--- src/rtl/hilo_div_unit.sv ---
// ============================================================================
//  Module      : hilo_div_unit
//  Description : Architectural HI/LO registers plus a 32-cycle restoring
//                divider (DIV/DIVU) with stall handshake to execute.
//                Optional macro HILO_BYPASS_EN makes HI/LO write-through.
//  Revision    : 1.0 - initial release
// ============================================================================
`default_nettype none

module hilo_div_unit #(
    parameter int DIV_CYCLES = 32
) (
    input  logic        clk,
    input  logic        rst,
    input  logic        we_i,
    input  logic [31:0] hi_i,
    input  logic [31:0] lo_i,
    output logic [31:0] hi_o,
    output logic [31:0] lo_o,
    input  logic        div_start_i,
    input  logic        div_signed_i,
    input  logic        div_annul_i,
    input  logic [31:0] dividend_i,
    input  logic [31:0] divisor_i,
    output logic [63:0] div_result_o,
    output logic        div_ready_o,
    output logic        stallreq_o
);

    localparam logic [1:0] c_FREE     = 2'd0;
    localparam logic [1:0] c_DIV_ZERO = 2'd1;
    localparam logic [1:0] c_DIV_ON   = 2'd2;
    localparam logic [1:0] c_DIV_END  = 2'd3;
    localparam logic [5:0] c_LAST_CNT = 6'(DIV_CYCLES - 1);

    logic [1:0]  r_state;
    logic [5:0]  r_cnt;
    logic [63:0] r_pr;
    logic [31:0] r_divisor;
    logic        r_neg_q;
    logic        r_neg_r;
    logic [63:0] r_result;
    logic        r_ready;
    logic [31:0] r_hi;
    logic [31:0] r_lo;

    logic        w_dvd_neg;
    logic        w_dvs_neg;
    logic [31:0] w_dvd_abs;
    logic [31:0] w_dvs_abs;
    logic [64:0] w_shift;
    logic [32:0] w_diff;
    logic [63:0] w_next_pr;
    logic [31:0] w_quot_fix;
    logic [31:0] w_rem_fix;

    // ------------------------------------------------------------------
    // HI/LO storage
    // ------------------------------------------------------------------
    always_ff @(posedge clk or negedge rst) begin
        if (!rst) begin
            r_hi <= 32'd0;
            r_lo <= 32'd0;
        end else if (we_i) begin
            r_hi <= hi_i;
            r_lo <= lo_i;
        end
    end

`ifdef HILO_BYPASS_EN
    assign hi_o = we_i ? hi_i : r_hi;
    assign lo_o = we_i ? lo_i : r_lo;
`else
    assign hi_o = r_hi;
    assign lo_o = r_lo;
`endif

    // ------------------------------------------------------------------
    // Divider datapath
    // ------------------------------------------------------------------
    always_comb begin
        w_dvd_neg = div_signed_i & dividend_i[31];
        w_dvs_neg = div_signed_i & divisor_i[31];
        w_dvd_abs = w_dvd_neg ? (32'd0 - dividend_i) : dividend_i;
        w_dvs_abs = w_dvs_neg ? (32'd0 - divisor_i) : divisor_i;

        // The shifted remainder can reach 33 bits, so the trial subtract
        // uses bit 64 as well; a committed difference always fits in 32.
        w_shift   = {r_pr, 1'b0};
        w_diff    = w_shift[64:32] - {1'b0, r_divisor};
        w_next_pr = w_diff[32] ? w_shift[63:0]
                               : {w_diff[31:0], w_shift[31:1], 1'b1};

        w_quot_fix = r_neg_q ? (32'd0 - w_next_pr[31:0])  : w_next_pr[31:0];
        w_rem_fix  = r_neg_r ? (32'd0 - w_next_pr[63:32]) : w_next_pr[63:32];
    end

    // ------------------------------------------------------------------
    // Divider control
    // ------------------------------------------------------------------
    always_ff @(posedge clk or negedge rst) begin
        if (!rst) begin
            r_state   <= c_FREE;
            r_cnt     <= 6'd0;
            r_pr      <= 64'd0;
            r_divisor <= 32'd0;
            r_neg_q   <= 1'b0;
            r_neg_r   <= 1'b0;
            r_result  <= 64'd0;
            r_ready   <= 1'b0;
        end else begin
            case (r_state)
                c_FREE: begin
                    if (div_start_i && !div_annul_i) begin
                        if (divisor_i == 32'd0) begin
                            r_state <= c_DIV_ZERO;
                        end else begin
                            r_state   <= c_DIV_ON;
                            r_cnt     <= 6'd0;
                            r_pr      <= {32'd0, w_dvd_abs};
                            r_divisor <= w_dvs_abs;
                            r_neg_q   <= w_dvd_neg ^ w_dvs_neg;
                            r_neg_r   <= w_dvd_neg;
                        end
                    end
                end
                c_DIV_ZERO: begin
                    r_state  <= c_DIV_END;
                    r_result <= 64'd0;
                    r_ready  <= 1'b1;
                end
                c_DIV_ON: begin
                    if (div_annul_i) begin
                        r_state <= c_FREE;
                        r_cnt   <= 6'd0;
                    end else if (r_cnt == c_LAST_CNT) begin
                        r_state  <= c_DIV_END;
                        r_cnt    <= 6'd0;
                        r_pr     <= w_next_pr;
                        r_result <= {w_rem_fix, w_quot_fix};
                        r_ready  <= 1'b1;
                    end else begin
                        r_cnt <= r_cnt + 6'd1;
                        r_pr  <= w_next_pr;
                    end
                end
                default: begin
                    if (!div_start_i) begin
                        r_state  <= c_FREE;
                        r_result <= 64'd0;
                        r_ready  <= 1'b0;
                    end
                end
            endcase
        end
    end

    assign div_result_o = r_result;
    assign div_ready_o  = r_ready;
    assign stallreq_o   = div_start_i & ~r_ready & ~div_annul_i;

endmodule

`default_nettype wire
--- config.mk ---
export PLATFORM = asap7
export DESIGN_NAME = hilo_div_unit
export DESIGN_NICKNAME = d
export VERILOG_FILES = /design/src/rtl/hilo_div_unit.sv
export SDC_FILE = /design/constraint.sdc
export NUM_CORES = 1
export LEC_CHECK = 0
export BUFFER_PORTS_ARGS = -buffer_cell BUFx4_ASAP7_75t_R
export CAP_MARGIN = 20
export CORE_ASPECT_RATIO = 1.1
export CORE_MARGIN = 0.75
export CORE_UTILIZATION = 30
export CORNER = TC
export DETAILED_ROUTE_END_ITERATION = 7
export PLACE_DENSITY_LB_ADDON = 0.25
export REMOVE_ABC_BUFFERS = 1
export SYNTH_ARGS = -nofsm -noshare
export SYNTH_HDL_FRONTEND = slang
export SYNTH_SLANG_ARGS = --single-unit
--- constraint.sdc ---
# times in ps, capacitances in fF
create_clock -name clk -period 960 [get_ports clk]
set_clock_uncertainty 15 [all_clocks]
set_input_delay 192 -clock clk [delete_from_list [all_inputs] [get_ports clk]]
set_output_delay 192 -clock clk [all_outputs]
set_load 1 [all_outputs]
==> qor.yml, run 1 <==
run_status:
  status: "finished, final reports clean"
cts:
  cts.sinks: 235
  clk_pin_slew_ps: 14
  clkLatencyLatePin_ps: 91
  cts_hold_buffers: 0
  clock_path_buffers: 3
  htreeDepth: 1
  cts_tree: "done"
  clockRootBuffer: "BUFx8"
  numCtsBuffers: 17
  cts_resized: 0
  post-cts-setup-buffers: 0
die:
  die_w_um: 28.5
  die_area_um2: 889
  num_rows: 109
  core_area_um2: 793
  ios: 264
  die_y_um: 31.2
  initial_core_util: 0.303
sta:
  min_period_over_period: 0.859
  hold_viol: 0
  fin_crit_ps: 825
  slew_headroom: 0.274
  rsz0062_at_grt: "no"
  max_freq_ghz: 1.21
  final-setup-viol-count: 0
  tightest_slew_ps: 232
  drv_slew: 0
  final.setup.tns_ps: 0
logic_synthesis:
  synthTopCellsByArea: "DFFASRHQNx1 37%, XNOR2x2 6.8%, AO21x1 6.7%"
  synthSimpleGateAreaFrac: 0.203
  synth-seq-area-share: 0.370
  synth_xor_area_frac: 0.108
  synthTopCellsByCount: "235 x DFFASRHQNx1, 187 x INVx1, 183 x AO21x1"
  yosysUniqueCellTypes: 38
  synth_adder_area_share: 0.00903
  syn_area_um2: 241
  postSynthAreaPerCell_um2: 0.136
  synth_comb_area_leader: "compound AO/OA/AOI/OAI gates"
  synthCells: 1764
  synth_top_area_frac: 0.370
  yosysTopAreaCell: "DFFASRHQNx1"
  synthArstFlopShare: 1.00
  synth_warnings: 1
  synth_compound_area_frac: 0.243
  synthFlopType: "DFFASRHQNx1"
  yosysMostFrequentCell: "DFFASRHQNx1"
  synth-seq-cells: 235
pwr:
  switching_power_w: 0.000574
  ir_worst_vdd_mv: 1.95
  power.leakage_nw: 224
  power_w: 0.00146
  p_int_w: 0.000890
  p_per_area_nw_per_um2: 5100
  p_clk_frac: 0.173
  power.share.combinational: 0.504
  pwr-share-seq: 0.323
  p_sw_frac: 0.392
worst_setup_path:
  critPathRequiredTime_ps: 1023
  max_stage_delay_ps: 71
  slowest_stage: "OR5x1"
  arrival_ps: 887
  endpoint_kind: "register"
  worst-setup-path-type: "in -> reg"
  critPathMostFrequentCell: "OR5x1"
  startpoint_type: "input port"
  crit_buf_inv: 2
  cp_max_fo: 33
  path_delay_family: "simple AND/OR/NAND/NOR gates"
  path_cells: "BUFx4 > OR5x1 > OR5x1 > OR5x1 > OR4x1 > OR5x1 > OR4x1 > OR5x1 > AND3x1 > OR2x2 > OA211x2 > BUFx3 > AND3x1 > AO21x1"
grt:
  grt_max_degree: 72
  m4_usage: 0.0279
  busiest_layer: "M2"
  grt_first_pass_wirelength_mm: 9.67
  grt_use_m3: 0.173
  grt_use_total: 0.0857
  grt_overflow: 0
  grt_pass1_vias: 16300
  use_m2: 0.204
detailed_routing:
  wl_per_cell_um: 2.64
  drt_iter0_drc: 352
  ant_nets: 0
  vias: 18400
  drc_errors: 0
  first_pass_iters: 4
  viasPerCell: 7.44
  drt-total-wl_mm: 6.56
final_layout:
  area_delta_synth_final_pct: 19.2
  final_util: 0.362
  drive_gt1_frac: 0.354
  fillers: 3812
  diodes: 0
  layout.nets: 2331
job:
  cap_violations: 0
placement:
  port-buffer-count: 263
  gp_congestion: 0.577
  dp_hpwl_mm: 4.90
worst_hold_path:
  hp-class: "reg -> reg"
[sequential cells by signal (all words and copies together), names as in the netlist, 2 cells and up]
| name | cells |
|---|---|
| r_state | 2 |
| div_result_o | 64 |
| r_divisor | 32 |
| r_pr | 64 |
| hi_o | 32 |
| r_cnt | 6 |
| lo_o | 32 |
[path summary, 6_finish.rpt]
kind | slack, ps | cells after the start | end | startpoint
setup reg to reg | 153 | 16 | div_result_o[60] | r_divisor[0]
max in group asynchronous | 656 | 2 | r_pr[20] | rst
hold reg to reg | 42 | 1 | div_result_o[37] | div_result_o[37]
hold / removal | 42 | 1 | div_result_o[37] | div_result_o[37]
min in group asynchronous | 90 | 1 | div_result_o[57] | rst
setup / recovery | 135 | 14 | r_pr[48] | divisor_i[3]
[cells by family after synthesis]
kind of cell,count (synthesis)
AO/OA/AOI/OAI,527
XOR/XNOR,162
adder cells (fa/ha/maj),16
buffers and inverters,293
flip-flops,235
other,1
AND/OR/NAND/NOR,530
[layout by cell type (no fill, tap or decap), drive strengths merged]
cell	count
OA31	7
XOR2	60
OA22	1
AOI21	42
AOI211	5
TIEHI	235
AO211	3
NOR2	85
OR3	66
AND4	21
AND5	8
OAI21	41
AO22	37
INV	192
BUF	310
OR4	22
AND2	90
NAND2	105
OA21	92
AOI22	4
AO221	13
OR5	14
OAI22	6
NAND3	8
AO31	8
AND3	73
AO32	26
OR2	29
DFFASRHQN	235
AO21	183
FA	1
NOR3	9
MAJ	15
OA222	1
AOI221	1
OA211	57
XNOR2	102
[power by group through the flow]
stage                     logic (W)  registers, W  clock network [W]
final                      0.000737      0.000473           0.000254
after global routing       0.000774      0.000481           0.000267
after CTS                  0.000742      0.000473           0.000259
after detailed placement   0.000740      0.000478                  0
after global placement     0.000734      0.000477                  0
after floorplan            0.000539      0.000465                  0
[area by class of cell]
type	count	area [um^2]	share of cell area
clock buffer	25	6.25	0.0218
tie	235	10.3	0.0358
sequential	235	89.1	0.311
multi-input combinational	1235	136	0.472
clock inverter	5	0.525	0.00183
tap	273	7.96	0.0278
inverter	187	8.18	0.0285
timing repair buffer	285	29.0	0.101
[worst reg2reg max path, delay by kind of cell, from the launching register on]
family | cells | stage delay, ps
compound gates | 7 | 278
simple gates | 4 | 253
fa+ha+maj | 3 | 92
flops | 1 | 80
buf+inv | 2 | 64
[per-stage QoR]
stage                     setup WS, ps  instances  hold slack, ps  cell area (um^2)
final                              135       2480            41.9               287
after global routing               124       2480            43.2               287
after CTS                          139       2480            42.1               287
after detailed placement          46.3       2450            42.6               280
after global placement            51.1       2449            41.9               280
after floorplan                  -12.3       1892            40.0               243
[layer usage]
| metal | wire, um | vias to the layer above | part of all wire |
|---|---|---|---|
| M4 | 634 | 129 | 0.097 |
| M7 | 0 | - | 0 |
| M1 | - | 6695 | - |
| M2 | 2660 | 10600 | 0.41 |
| M6 | 0 | 0 | 0 |
| M3 | 3130 | 1030 | 0.48 |
| M5 | 130 | 0 | 0.020 |
Note: power is estimated with default switching activity, not from simulation.
==> inputs of run 2 (changes only) <==
- CORE_UTILIZATION: 30 -> 59
==> run 2 against run 1 <==
Against the previous run: core utilization grew 34 points; die area is 47% lower; total power fell by 0.56%; clock power is 2% higher; combinational power down 2%; final area shrank 0.84%; fmax up 1.3%; critical path depth is the same; non-clock buffer count down 5; worst setup slack gained 11 ps; via count grew 0.21%; largest cell class unchanged; largest power group unchanged.
==> qor.yml, run 2 (synthesis gave the netlist of run 1 again) <==
cts:
  numCtsBuffers: 29  # +12
  clk_pin_slew_ps: 16  # about the same
  clkLatencyLatePin_ps: 106  # +15 ps
  post-cts-setup-buffers: 0  # unchanged
  cts_hold_buffers: 0  # unchanged
  cts.sinks: 235  # unchanged
  cts_tree: "done"
  htreeDepth: 1  # unchanged
  cts_resized: 0  # unchanged
  clockRootBuffer: "BUFx4"
  clock_path_buffers: 3  # unchanged
worst_hold_path:
  min_path_cells: 1  # unchanged
  hold-path-endpoint: "div_result_o[6]"
  hp-class: "reg -> reg"
  min-delay-start: "div_result_o[6]"
pwr:
  p_per_area_nw_per_um2: 5120  # +0.29%
  power.share.combinational: 0.495  # -0.009
  p_int_w: 0.000901  # +1.2%
  p_clk_frac: 0.179  # +0.006
  pwr-share-seq: 0.326  # +0.003
  p_sw_frac: 0.381  # -0.0110
  power_w: 0.00146  # -0.56%
  power.leakage_nw: 224  # about the same
  ir_worst_vdd_mv: 2.34  # +20%
  switching_power_w: 0.000555  # -3.4%
final_layout:
  fin_cells: 2382  # -4.0%
  drive_gt1_frac: 0.359  # +0.00506
  layout_commonest_cell: "BUFx4"
  fin_area_um2: 284  # -0.84%
  final_cell_mix: "265 x BUFx4, 235 x DFFASRHQNx1, 235 x TIEHIx1"
  layout.nets: 2338  # +0.30%
  fillers: 2084  # -45%
  diodes: 0  # unchanged
  area_delta_synth_final_pct: 18.2
worst_setup_path:
  path_delay_family: "simple AND/OR/NAND/NOR gates"
  crit_buf_inv: 2  # unchanged
  critPathMostFrequentCell: "OR5x1"
  path_cells: "BUFx4 > OR5x1 > OR5x1 > OR5x1 > OR4x1 > OR5x1 > OR4x1 > OR5x1 > AND3x1 > OR2x2 > OA211x2 > BUFx6f > AND3x1 > AO21x1"
  reg2reg_from: "r_divisor[0]"
  startpoint_type: "input port"
  slowest_stage: "OA211x2"
  cp_max_fo: 33  # unchanged
  r2r_slack_ps: 148  # -6 ps
  reg2reg_to: "div_result_o[53]"
  critPathRequiredTime_ps: 1039  # +16 ps
  arrival_ps: 892  # +5 ps
  max_stage_delay_ps: 72  # about the same
  r2r_cells: 15  # -1
  worst-setup-path-type: "in -> reg"
  endpoint_kind: "register"
job:
  cap_violations: 0  # unchanged
grt:
  grt_first_pass_wirelength_mm: 8.51  # -12%
  grt_use_total: 0.138  # +0.0519
  grt_max_degree: 106  # +47%
  grt_overflow: 0  # unchanged
  grt_pass1_vias: 16400  # +0.71%
die:
  ios: 264  # unchanged
  num_rows: 78  # -28%
  die_y_um: 22.7  # -27%
  core_area_um2: 405  # -49%
  die_area_um2: 471  # -47%
  initial_core_util: 0.594  # +0.291
  die_w_um: 20.8  # -27%
sta:
  max_freq_ghz: 1.23  # +1.3%
  fin_crit_ps: 814  # -11.0 ps
  hold_viol: 0  # unchanged
  rsz0062_at_grt: "no"
  final-setup-viol-count: 0  # unchanged
  drv_slew: 0  # unchanged
  final.setup.tns_ps: 0  # unchanged
  slew_headroom: 0.271  # -0.00303
  tightest_slew_ps: 233  # +0.971 ps
  min_period_over_period: 0.848  # -0.0114
  whs_ps: 42.8  # +0.910 ps
detailed_routing:
  drc_errors: 0  # unchanged
  viasPerCell: 7.76  # +4.3%
  vias: 18500  # +0.21%
  wl_per_cell_um: 2.30  # -13%
  first_pass_iters: 6  # +2
  ant_nets: 0  # unchanged
  drt_iter0_drc: 463  # +32%
  drt-total-wl_mm: 5.49  # -16%
placement:
  dp_hpwl_mm: 4.06  # -17%
  gp_congestion: 0.581  # +0.57%
  port-buffer-count: 263  # unchanged
  dp.cells: 2328  # -5.0%
  place_area_um2: 276  # -1.3%
run_status:
  status: "finished, final reports clean"
[run 2: cell count changes in the layout (fill, tap and decap cells not counted), moves of 2 or more]
cell and change:
BUFx4 +3, BUFx8 +27, BUFx3 -8, INVx8 -2, BUFx6f +3, BUFx16f -14, BUFx10 +2, BUFx2 +7
[run 2: area by class of cell]
cell class,instances,area [um^2],share of cell area
well taps,156,4.55,0.0160
clock inverters,4,0.335,0.00118
flip-flops and latches,235,89.1,0.313
tie cells,235,10.3,0.0361
multi-input cells,1235,136,0.476
repair buffers,280,28.8,0.101
clock buffers,50,7.71,0.0271
inverters,187,8.18,0.0288
[run 2: worst max path at each step]
stage                             from                to  slack (ps)  cells past startpoint
final                     divisor_i[3]          r_pr[61]         146                     14
after global routing      r_divisor[0]  div_result_o[53]         135                     15
after CTS                 r_divisor[0]  div_result_o[61]         160                     15
after detailed placement  divisor_i[3]          r_pr[32]          59                     14
after global placement    divisor_i[3]          r_pr[56]          64                     14
after floorplan           divisor_i[4]          r_pr[62]         -12                     12
[run 2: power groups by stage]
stage / Sequential, W / Combinational [W] / Clock, W
after floorplan: 0.000465 / 0.000539 / 0
after global placement: 0.000477 / 0.000703 / 0
after detailed placement: 0.000479 / 0.000713 / 0
after CTS: 0.000473 / 0.000716 / 0.000262
after global routing: 0.000481 / 0.000748 / 0.000273
final: 0.000475 / 0.000721 / 0.000260
[run 2: metal layers]
layer	routed length, um	vias up	track usage
M1	-	6721	-
M2	1800	10100	0.326
M3	2740	1497	0.288
M4	810	173	0.0354
M5	142	4	0.0239
M6	0	0	0
M7	0	-	0
[run 2: metrics by stage]
step / setup WS (ps) / util
floorplan: -12.3 / -
global placement: 64.3 / 0.683
detailed placement: 59.1 / 0.683
CTS: 160 / 0.703
global route: 135 / 0.703
finish: 146 / 0.703
